===== src/rtl/step_mode_counter_pkg.sv =====
`default_nettype none
// ============================================================================
//  Module      : step_mode_counter_pkg
//  Description : Shared types and constants for the step-mode counter.
//  Revision    : 1.0 - initial release
// ============================================================================
package step_mode_counter_pkg;

    // Step rule applied on each count tick
    typedef enum logic [1:0] {
        MODE_EVEN = 2'd0,
        MODE_ODD  = 2'd1,
        MODE_BIN  = 2'd2,
        MODE_STEP = 2'd3
    } mode_t;

    // Even/odd modes move by two so that parity is preserved
    localparam int c_PARITY_STEP = 2;

endpackage : step_mode_counter_pkg
`default_nettype wire


===== src/rtl/step_mode_counter_tick_prescaler.sv =====
`default_nettype none
// ============================================================================
//  Module      : tick_prescaler
//  Description : Divides clk by DIV; tick_en is high for the single enabled
//                cycle in which the counter sits at DIV-1 (the terminal
//                value), so the caller updates on that same edge.
//  Revision    : 1.0 - initial release
// ============================================================================
module tick_prescaler #(
    parameter int DIV = 50_000_000
) (
    input  logic clk,
    input  logic clr,
    input  logic en,
    input  logic sync_clr,
    output logic tick_en
);

    // Counter must hold 0..DIV-1; DIV=1 still gets a one-bit register that stays 0
    localparam int              c_CW   = (DIV > 1) ? $clog2(DIV) : 1;
    localparam logic [c_CW-1:0] c_LAST = c_CW'(DIV - 1);

    logic [c_CW-1:0] r_cnt;
    logic            w_last;

    assign w_last = (r_cnt == c_LAST);

    // Terminal value is suppressed by en=0 and overridden by a synchronous clear
    assign tick_en = en & w_last & ~sync_clr;

    // Prescaler count: clear wins, otherwise advance only while enabled
    always_ff @(posedge clk or posedge clr) begin
        if (clr) begin
            r_cnt <= '0;
        end else if (sync_clr) begin
            r_cnt <= '0;
        end else if (en) begin
            r_cnt <= w_last ? '0 : r_cnt + c_CW'(1);
        end
    end

endmodule : tick_prescaler
`default_nettype wire


===== src/rtl/step_mode_counter.sv =====
`default_nettype none
// ============================================================================
//  Module      : step_mode_counter
//  Description : Prescaled up/down counter with even, odd, binary and
//                custom-step rules, synchronous load, tick and wrap pulses.
//  Revision    : 1.0 - initial release
// ============================================================================
module step_mode_counter
    import step_mode_counter_pkg::*;
#(
    parameter int WIDTH = 4,
    parameter int DIV   = 50_000_000
) (
    input  logic             clk,
    input  logic             clr,
    input  logic             en,
    input  logic [1:0]       mode,
    input  logic             dir,
    input  logic [WIDTH-1:0] step,
    input  logic             load,
    input  logic [WIDTH-1:0] load_val,
    output logic [WIDTH-1:0] q,
    output logic             tick,
    output logic             wrap
);

    logic [WIDTH-1:0] r_q;
    logic             r_tick;
    logic             r_wrap;

    logic             w_tick_en;
    logic [WIDTH-1:0] w_base;
    logic [WIDTH-1:0] w_delta;
    logic [WIDTH:0]   w_sum;

    // A load restarts the prescaler so the next tick lands DIV cycles later
    tick_prescaler #(
        .DIV      (DIV)
    ) u_prescaler (
        .clk      (clk),
        .clr      (clr),
        .en       (en),
        .sync_clr (load),
        .tick_en  (w_tick_en)
    );

    // Operand selection; parity modes first force the LSB so a mismatch is
    // corrected on the first tick after a mode change
    always_comb begin
        w_base  = r_q;
        w_delta = WIDTH'(1);
        case (mode_t'(mode))
            MODE_EVEN: begin
                w_base  = {r_q[WIDTH-1:1], 1'b0};
                w_delta = WIDTH'(c_PARITY_STEP);
            end
            MODE_ODD: begin
                w_base  = {r_q[WIDTH-1:1], 1'b1};
                w_delta = WIDTH'(c_PARITY_STEP);
            end
            MODE_BIN: begin
                w_delta = WIDTH'(1);
            end
            MODE_STEP: begin
                w_delta = step;
            end
            default: begin
                w_delta = WIDTH'(1);
            end
        endcase
    end

    // One extra bit carries the carry-out (up) or borrow-out (down)
    always_comb begin
        if (dir) begin
            w_sum = {1'b0, w_base} - {1'b0, w_delta};
        end else begin
            w_sum = {1'b0, w_base} + {1'b0, w_delta};
        end
    end

    // Count register with load priority over a coincident tick
    always_ff @(posedge clk or posedge clr) begin
        if (clr) begin
            r_q    <= '0;
            r_tick <= 1'b0;
            r_wrap <= 1'b0;
        end else if (load) begin
            r_q    <= load_val;
            r_tick <= 1'b0;
            r_wrap <= 1'b0;
        end else if (w_tick_en) begin
            r_q    <= w_sum[WIDTH-1:0];
            r_tick <= 1'b1;
            r_wrap <= w_sum[WIDTH];
        end else begin
            r_tick <= 1'b0;
            r_wrap <= 1'b0;
        end
    end

    assign q    = r_q;
    assign tick = r_tick;
    assign wrap = r_wrap;

endmodule : step_mode_counter
`default_nettype wire


===== config.mk =====
export PLATFORM = ihp-sg13g2
export DESIGN_NAME = step_mode_counter
export DESIGN_NICKNAME = d
export VERILOG_FILES = /design/src/rtl/step_mode_counter_pkg.sv /design/src/rtl/step_mode_counter_tick_prescaler.sv /design/src/rtl/step_mode_counter.sv
export SDC_FILE = /design/constraint.sdc
export NUM_CORES = 1
export LEC_CHECK = 0
export BUFFER_PORTS_ARGS = -buffer_cell sg13g2_buf_2
export CAP_MARGIN = 20
export CORE_ASPECT_RATIO = 1.25
export CORE_UTILIZATION = 40
export CTS_BUF_LIST = sg13g2_buf_16
export DETAILED_ROUTE_END_ITERATION = 8
export PLACE_DENSITY = 0.6
export SYNTH_ARGS = -nofsm -noshare
export SYNTH_HDL_FRONTEND = slang
export SYNTH_SLANG_ARGS = --single-unit

===== constraint.sdc =====
create_clock -name clk -period 3.9 [get_ports clk]
set_clock_uncertainty 0.05 [all_clocks]
set_input_delay 0 -clock clk [delete_from_list [all_inputs] [get_ports clk]]
set_output_delay 0 -clock clk [all_outputs]
set_load 0.02 [all_outputs]

==> results.ini, run 1 <==
[sta]
fmax_ghz = 0.658
fin_crit_sh = 0.390
worst_pin_slew_ps = 284
period_needed_ps = 1520
finalSetupViolations = 0
finalHoldViolCount = 0
slew_headroom = 0.887
tns_ps = 0
slew_viol_final = 0
drv_fanout = 0
rsz0062_at_grt = no

[synth]
synth-seq-cells = 32
synth_fp_nets = 234
post_synth.cell_area_avg_sq_um = 15.8
netlist.area_leader.share = 0.454
synth.top_cells.by_count = dfrbpq_1 (32), nor2_1 (32), nand3_1 (16), nand2_1 (14), xor2_1 (14)
syn_inst = 219
synth_compound_area_frac = 0.0677
yosysTopAreaCell = dfrbpq_1
synth.distinct_cells = 34
yosysWarnings = 1
synth_xor_area_frac = 0.113
synth_comb_area_leader = simple AND/OR/NAND/NOR gates
synthMuxAreaShare = 0.0263
seq_area_frac_synth = 0.454
synth.area.top_cells = dfrbpq_1 (45%), nor2_1 (6.7%), xor2_1 (5.9%), xnor2_1 (5.5%), nand3_1 (4.2%)
yosys.area_share.simple = 0.296
syn_area_sq_um = 3450
synth_flop_cell = dfrbpq_1

[power]
swShare = 0.156
p_sw_mw = 0.150
vdd_drop_max_uv = 1450
power_mw = 0.965
clockPowerShare = 0.462
seq_power_share = 0.475
leakage_nw = 294
powerDensity_nw_per_um2 = 236
share_comb_of_total_power = 0.063
power.internal_mw = 0.814

[clock_network]
cts_hold_buf = 2
cts-root-buf = buf_16
post-cts-setup-buffer-count = 0
clock_latency_ps = 160
cts.clk_slew.worst_paths_ps = 20
cts_resized = 0
clockBufferDepth = 2
cts_buffers = 9
htreeDepth = 3
clock-sinks = 32
cts_tree = built

[routing]
wl_per_cell_microns = 22.3
drt-total-wl_microns = 5680
drtIter0Drc = 97
via_per_inst = 6.01
ant_nets = 0
firstDrtPassIters = 4
drc = 0
vias = 1532

[grt]
use_metal3 = 0.0762
grt_pass1_vias = 1592
grt_use_total = 0.0532
grt_max_degree = 9
busiest_layer = Metal2
grt_pass1_wl_microns = 9760
grt.overflow.total = 0
antenna_found_initial = 0
grt_util_metal4 = 0
grt_use_metal2 = 0.145

[cells_and_area]
n_antenna_cell = 0
final_layout_size_suffix_gt1_frac = 0.141
areaGrowthSynthToFinish_pct = 18.1
finish.utilization = 0.484
finalNetCount = 272
finalNonFillerCells = 255

[critical_path]
worstPathMaxFanout = 8
critical_path_buf_inv_count = 1
start_kind = flip-flop
criticalPathCategory = flip-flop to flip-flop
crit_required_ps = 3890
crit_path_max_incr_delay_ps = 220
path_cells = nand4_1 -> or4_1 -> nor4_2 -> nand2_1 -> nand2b_1 -> buf_1 -> nor2_1
end_kind = flip-flop
arrival_ps = 1510
critPathSlowestCell = or4_1
cp_top_family = simple AND/OR/NAND/NOR gates

[placed_design]
place.gp.congestion = 0.502
io_buffer_count = 20
dp_cells = 244
place.detailed.hpwl_microns = 4420

[floorplan]
num_io_pins = 21
die_w_microns = 118
row_count = 27
die_area_sq_um = 16400
core_area_sq_um = 8430
die_h_microns = 139
initial_core_util = 0.410
taps = 0

[worst_hold_path]
hold_class = input port to flip-flop

[run_status]
status = complete, no violations

[job]
drv_cap = 0

==> cell type report <==
class | instances | area [sq um]
Inverter | 12 | 65.3
Timing Repair Buffer | 34 | 301
Clock buffer | 9 | 408
Sequential cell | 32 | 1570
Fill cell | 495 | 4350
Multi-Input combinational cell | 168 | 1740
==> cell families (layout without fill, tap and decap cells) <==
group,Yosys count,count (layout)
and+or+nand+nor,112,112
DFF,32,32
xor gates and xnor gates,27,27
buffers and inverters,19,55
muxes,5,5
AOI/OAI and AO/OA,24,24
==> through the flow <==
step                      setup slack, ps  area (sq um)  hold slack [ps]
after detailed placement             2360          3640              117
after CTS                            2350          4080             19.4
after global placement               2420          3640              118
after global routing                 2170          4080             34.6
after floorplan                      2640          3450             49.4
final                                2380          4080             28.3
==> final timing paths <==
kind                       slack (ps)                         startpoint  cells after the start                                 to
setup / recovery                 2380  u_prescaler.r_cnt[13]$_DFFE_PP0P_                      7  u_prescaler.r_cnt[15]$_DFFE_PP0P_
hold / removal                     30                        load_val[3]                      3                   q[3]$_DFFE_PP0P_
setup reg to reg                 2380  u_prescaler.r_cnt[13]$_DFFE_PP0P_                      7  u_prescaler.r_cnt[15]$_DFFE_PP0P_
hold reg to reg                   270  u_prescaler.r_cnt[24]$_DFFE_PP0P_                      2  u_prescaler.r_cnt[24]$_DFFE_PP0P_
max in group asynchronous        2910                                clr                      5   u_prescaler.r_cnt[6]$_DFFE_PP0P_
min in group asynchronous         140                                clr                      2                     wrap$_DFF_PP0_
==> power groups by stage <==
stage | Combinational, mW | Clock [mW] | Sequential [mW]
2_1_floorplan | 0.0402 | 0 | 0.462
3_3_place_gp | 0.0594 | 0 | 0.461
3_5_place_dp | 0.0601 | 0 | 0.461
4_1_cts | 0.0616 | 0.453 | 0.458
5_1_grt | 0.0682 | 0.467 | 0.459
6_report | 0.0611 | 0.446 | 0.458
==> tightest hold or removal path, cell delays in order <==
cell,delay [ps]
buf_2,60
a22oi_1,70
nand4_1,50
==> cell usage in the layout, fill, tap and decap left out, drive strengths merged, types with 6 or more instances in the layout <==
cell type  count
nor3           9
o21ai          7
dfrbpq        32
nand3         16
buf           41
inv           12
xor2          14
nor2          34
nand2         15
nand4          9
xnor2         13
a21oi         14
nand2b         6
==> flip-flops by register name, indices dropped and copies added, names as in the netlist <==
name               flops
u_prescaler.r_cnt     26
wrap                   1
q                      4
tick                   1
==> layer usage <==
layer   share of wire  routed length, microns
Metal5              0                       0
Metal3           0.41                    2310
Metal2           0.58                    3300
Metal4          0.013                      72
Power figures use the tool's default switching activity.
==> run 2, diff against run 1 <==
--- a/config.mk
+++ b/config.mk
@@ -5,6 +5,7 @@
 export SDC_FILE = /design/constraint.sdc
 export NUM_CORES = 1
 export LEC_CHECK = 0
+export ABC_AREA = 1
 export BUFFER_PORTS_ARGS = -buffer_cell sg13g2_buf_2
 export CAP_MARGIN = 20
 export CORE_ASPECT_RATIO = 1.25
==> constraint.sdc (replaced) <==
create_clock -name clk -period 1.6 [get_ports clk]
set_clock_uncertainty 0.05 [all_clocks]
set_input_delay 0 -clock clk [delete_from_list [all_inputs] [get_ports clk]]
set_output_delay 0 -clock clk [all_outputs]
set_load 0.02 [all_outputs]
==> run 2 against run 1 <==
Effect of this change:
- maximum frequency up 2.3%
- sequential share of layout area down 0.69 points
- cell count up 17%
- count of clock-buffer cells in the layout unchanged
- critical path depth up 2
- critical path type unchanged
==> results.ini, run 2 <==
[power]
seq_power_share = 0.475  ; about the same
p_sw_mw = 0.409  ; was 0.150 mW
leakage_nw = 263  ; was 294 nW
swShare = 0.168  ; was 0.156
power_mw = 2.43  ; was 0.965 mW
power.internal_mw = 2.02  ; was 0.814 mW
share_comb_of_total_power = 0.075  ; was 0.063
clockPowerShare = 0.450  ; was 0.462
powerDensity_nw_per_um2 = 585  ; was 236 nW/um^2
vdd_drop_max_uv = 6220  ; was 1450 uV

[critical_path]
endpoint = u_prescaler.r_cnt[25]$_DFFE_PP0P_  ; was u_prescaler.r_cnt[15]$_DFFE_PP0P_
criticalPathCategory = flip-flop to flip-flop  ; unchanged
r2r-end = u_prescaler.r_cnt[25]$_DFFE_PP0P_  ; was u_prescaler.r_cnt[15]$_DFFE_PP0P_
end_kind = flip-flop  ; unchanged
arrival_ps = 1470  ; was 1510 ps
start_kind = flip-flop  ; unchanged
worstPathMaxFanout = 6  ; was 8
r2r_slack_ps = 110  ; was 2380 ps
reg2reg_depth = 9  ; was 7
rr_startpoint = u_prescaler.r_cnt[10]$_DFFE_PP0P_  ; was u_prescaler.r_cnt[13]$_DFFE_PP0P_
crit_path_start = u_prescaler.r_cnt[10]$_DFFE_PP0P_  ; was u_prescaler.r_cnt[13]$_DFFE_PP0P_
crit_required_ps = 1580  ; was 3890 ps

[cells_and_area]
regArea_sq_um = 1570  ; unchanged
areaGrowthSynthToFinish_pct = 21.4  ; was 18.1%
n_antenna_cell = 0  ; unchanged
mostFrequentLayoutCell = inv_1
multiInputGateArea_sq_um = 1610  ; was 1740 sq um
largest-register = u_prescaler.r_cnt  ; unchanged
final_cell_mix = inv_1 (45), nand2_1 (34), dfrbpq_1 (32)  ; was nor2_1 (32), dfrbpq_1 (32), buf_2 (20)
final_layout_size_suffix_gt1_frac = 0.137  ; was 0.141
largest_register_ffs = 26  ; unchanged
n_fill_cell = 486  ; was 495
finalNetCount = 316  ; was 272
final_cell_area_sq_um = 4150  ; was 4080 sq um

[sta]
worst_pin_slew_ps = 300  ; was 284 ps
drv_fanout = 0  ; unchanged
finalSetupViolations = 0  ; unchanged
fmax_ghz = 0.673  ; was 0.658 GHz
slew_viol_final = 0  ; unchanged
slew_headroom = 0.880  ; was 0.887
fin_crit_sh = 0.929  ; was 0.390
tns_ps = 0  ; unchanged
finalHoldViolCount = 0  ; unchanged
period_needed_ps = 1490  ; was 1520 ps

[clock_network]
cts-root-buf = buf_16  ; unchanged
htreeDepth = 3  ; unchanged
clockBufferDepth = 2  ; unchanged
cts_tree = built  ; unchanged
cts_buffers = 9  ; unchanged
clock_latency_ps = 160  ; about the same
cts.clk_slew.worst_paths_ps = 20  ; about the same
clock-sinks = 32  ; unchanged

[routing]
firstDrtPassIters = 4  ; unchanged
via_per_inst = 5.71  ; was 6.01
ant_nets = 0  ; unchanged
vias = 1706  ; was 1532
drc = 0  ; unchanged
drt-total-wl_microns = 5980  ; was 5680 microns
wl_per_cell_microns = 20.0  ; was 22.3 microns
drtIter0Drc = 85  ; was 97

[synth]
yosys.area_share.simple = 0.335  ; was 0.296
synth_xor_area_frac = 0.0339  ; was 0.113
yosysTopAreaCell = dfrbpq_1  ; unchanged
synth_compound_area_frac = 0.0933  ; was 0.0677
synth_comb_area_leader = simple AND/OR/NAND/NOR gates  ; unchanged
synth-seq-cells = 32  ; unchanged
synth.area.top_cells = dfrbpq_1 (46%), nand2_1 (7.2%), inv_1 (7.2%), nor2_1 (6.8%), nor3_1 (5.8%)  ; was dfrbpq_1 (45%), nor2_1 (6.7%), xor2_1 (5.9%), xnor2_1 (5.5%), nand3_1 (4.2%)
synth.distinct_cells = 25  ; was 34
seq_area_frac_synth = 0.458  ; was 0.454
netlist.area_leader.share = 0.458  ; was 0.454
synth_flop_cell = dfrbpq_1  ; unchanged
yosysMostFrequentCell = inv_1
post_synth.cell_area_avg_sq_um = 13.4  ; was 15.8 sq um
synth.top_cells.by_count = inv_1 (45), nand2_1 (34), dfrbpq_1 (32), nor2_1 (32), nor3_1 (22)  ; was dfrbpq_1 (32), nor2_1 (32), nand3_1 (16), nand2_1 (14), xor2_1 (14)
syn_area_sq_um = 3420  ; was 3450 sq um
synth_fp_nets = 270  ; was 234
syn_inst = 255  ; was 219
synthMuxAreaShare = 0  ; was 0.0263
yosysWarnings = 1  ; unchanged

[grt]
grt_use_total = 0.0548  ; was 0.0532
grt.overflow.total = 0  ; unchanged
grt_max_degree = 9  ; unchanged
antenna_found_initial = 0  ; unchanged
grt_pass1_wl_microns = 9910  ; was 9760 microns
grt_pass1_vias = 1730  ; was 1592

[floorplan]
num_io_pins = 21  ; unchanged
die_area_sq_um = 16300  ; was 16400 sq um
initial_core_util = 0.424  ; was 0.410
row_count = 26  ; was 27
taps = 0  ; unchanged
die_w_microns = 118  ; about the same
core_area_sq_um = 8070  ; was 8430 sq um
die_h_microns = 138  ; was 139 microns

[placed_design]
dpl_cell_area_sq_um = 3680  ; was 3640 sq um
place.gp.congestion = 0.504  ; was 0.502
io_buffer_count = 20  ; unchanged
place.detailed.hpwl_microns = 4690  ; was 4420 microns

[run_status]
status = complete, no violations  ; unchanged

[worst_hold_path]
hold_class = input port to flip-flop  ; unchanged

[job]
drv_cap = 0  ; unchanged

## run 2: cell types whose count changed after synthesis, moves of 9 or more
cell     previous run  this run
nand2_1            14        34
inv_1              12        45
xnor2_1            13         4
xor2_1             14         4
nor3_1              9        22
o21ai_1             7        18
## run 2: how the worst min path moves through the flow
| stage | from | end | slack, ps | cells past startpoint |
|---|---|---|---|---|
| floorplan | en | u_prescaler.r_cnt[18]$_DFFE_PP0P_ | 40 | 1 |
| global placement | load_val[1] | q[1]$_DFFE_PP0P_ | 160 | 3 |
| detailed placement | load_val[1] | q[1]$_DFFE_PP0P_ | 160 | 3 |
| CTS | load_val[2] | q[2]$_DFFE_PP0P_ | 10 | 3 |
| global route | load_val[2] | q[2]$_DFFE_PP0P_ | 40 | 3 |
| finish | load_val[2] | q[2]$_DFFE_PP0P_ | 20 | 3 |
## run 2: timing repair
action,in CTS,in global routing
endpoints found under the hold margin,1,0
setup buffers,0,3
hold buffers,1,0
setup endpoints to repair,0,4
resized for setup,0,3
## run 2: routing by layer
metal | global-route usage | wire, microns | part of all wire
Metal5 | 0 | 19 | 0.0032
Metal4 | 0 | 106 | 0.018
Metal3 | 0.0847 | 2500 | 0.42
Metal2 | 0.141 | 3350 | 0.56
## run 2: cell type report
type | instances | area share
multi-input cells | 174 | 0.386
clock buffers | 9 | 0.0983
flip-flops and latches | 32 | 0.377
inverters | 47 | 0.0624
repair buffers | 37 | 0.0755
## run 2: power groups by stage
| stage | clock network, mW | registers, mW | logic, mW |
|---|---|---|---|
| after global routing | 1.14 | 1.16 | 0.209 |
| after global placement | 0 | 1.16 | 0.180 |
| final | 1.09 | 1.15 | 0.183 |
| after detailed placement | 0 | 1.16 | 0.183 |
| after floorplan | 0 | 1.17 | 0.116 |
| after CTS | 1.10 | 1.15 | 0.184 |
## run 2: cells by family after synthesis
kind of cell | count (synthesis)
xor gates and xnor gates | 8
AOI/OAI and AO/OA | 34
buffers and inverters | 49
DFF | 32
and+or+nand+nor | 132
## run 2: critical path, stage by stage, from the launching register on
cell      delay (ps)
dfrbpq_1         200
inv_1             80
nor4_2           150
nand2_1          120
nor3_2           190
nand3_1          160
nor2_2           110
nand3_1          110
xor2_1           120
o21ai_1           90
## run 2: per-stage QoR
step / util / std cells / hold WS [ps] / setup slack [ps]
floorplan: - / 255 / 36.5 / 259
detailed placement: 0.457 / 286 / 162 / 124
global placement: 0.457 / 286 / 162 / 157
global route: 0.515 / 299 / 40.8 / -20.1
finish: 0.515 / 299 / 22.7 / 114
CTS: 0.509 / 296 / 13.5 / 119
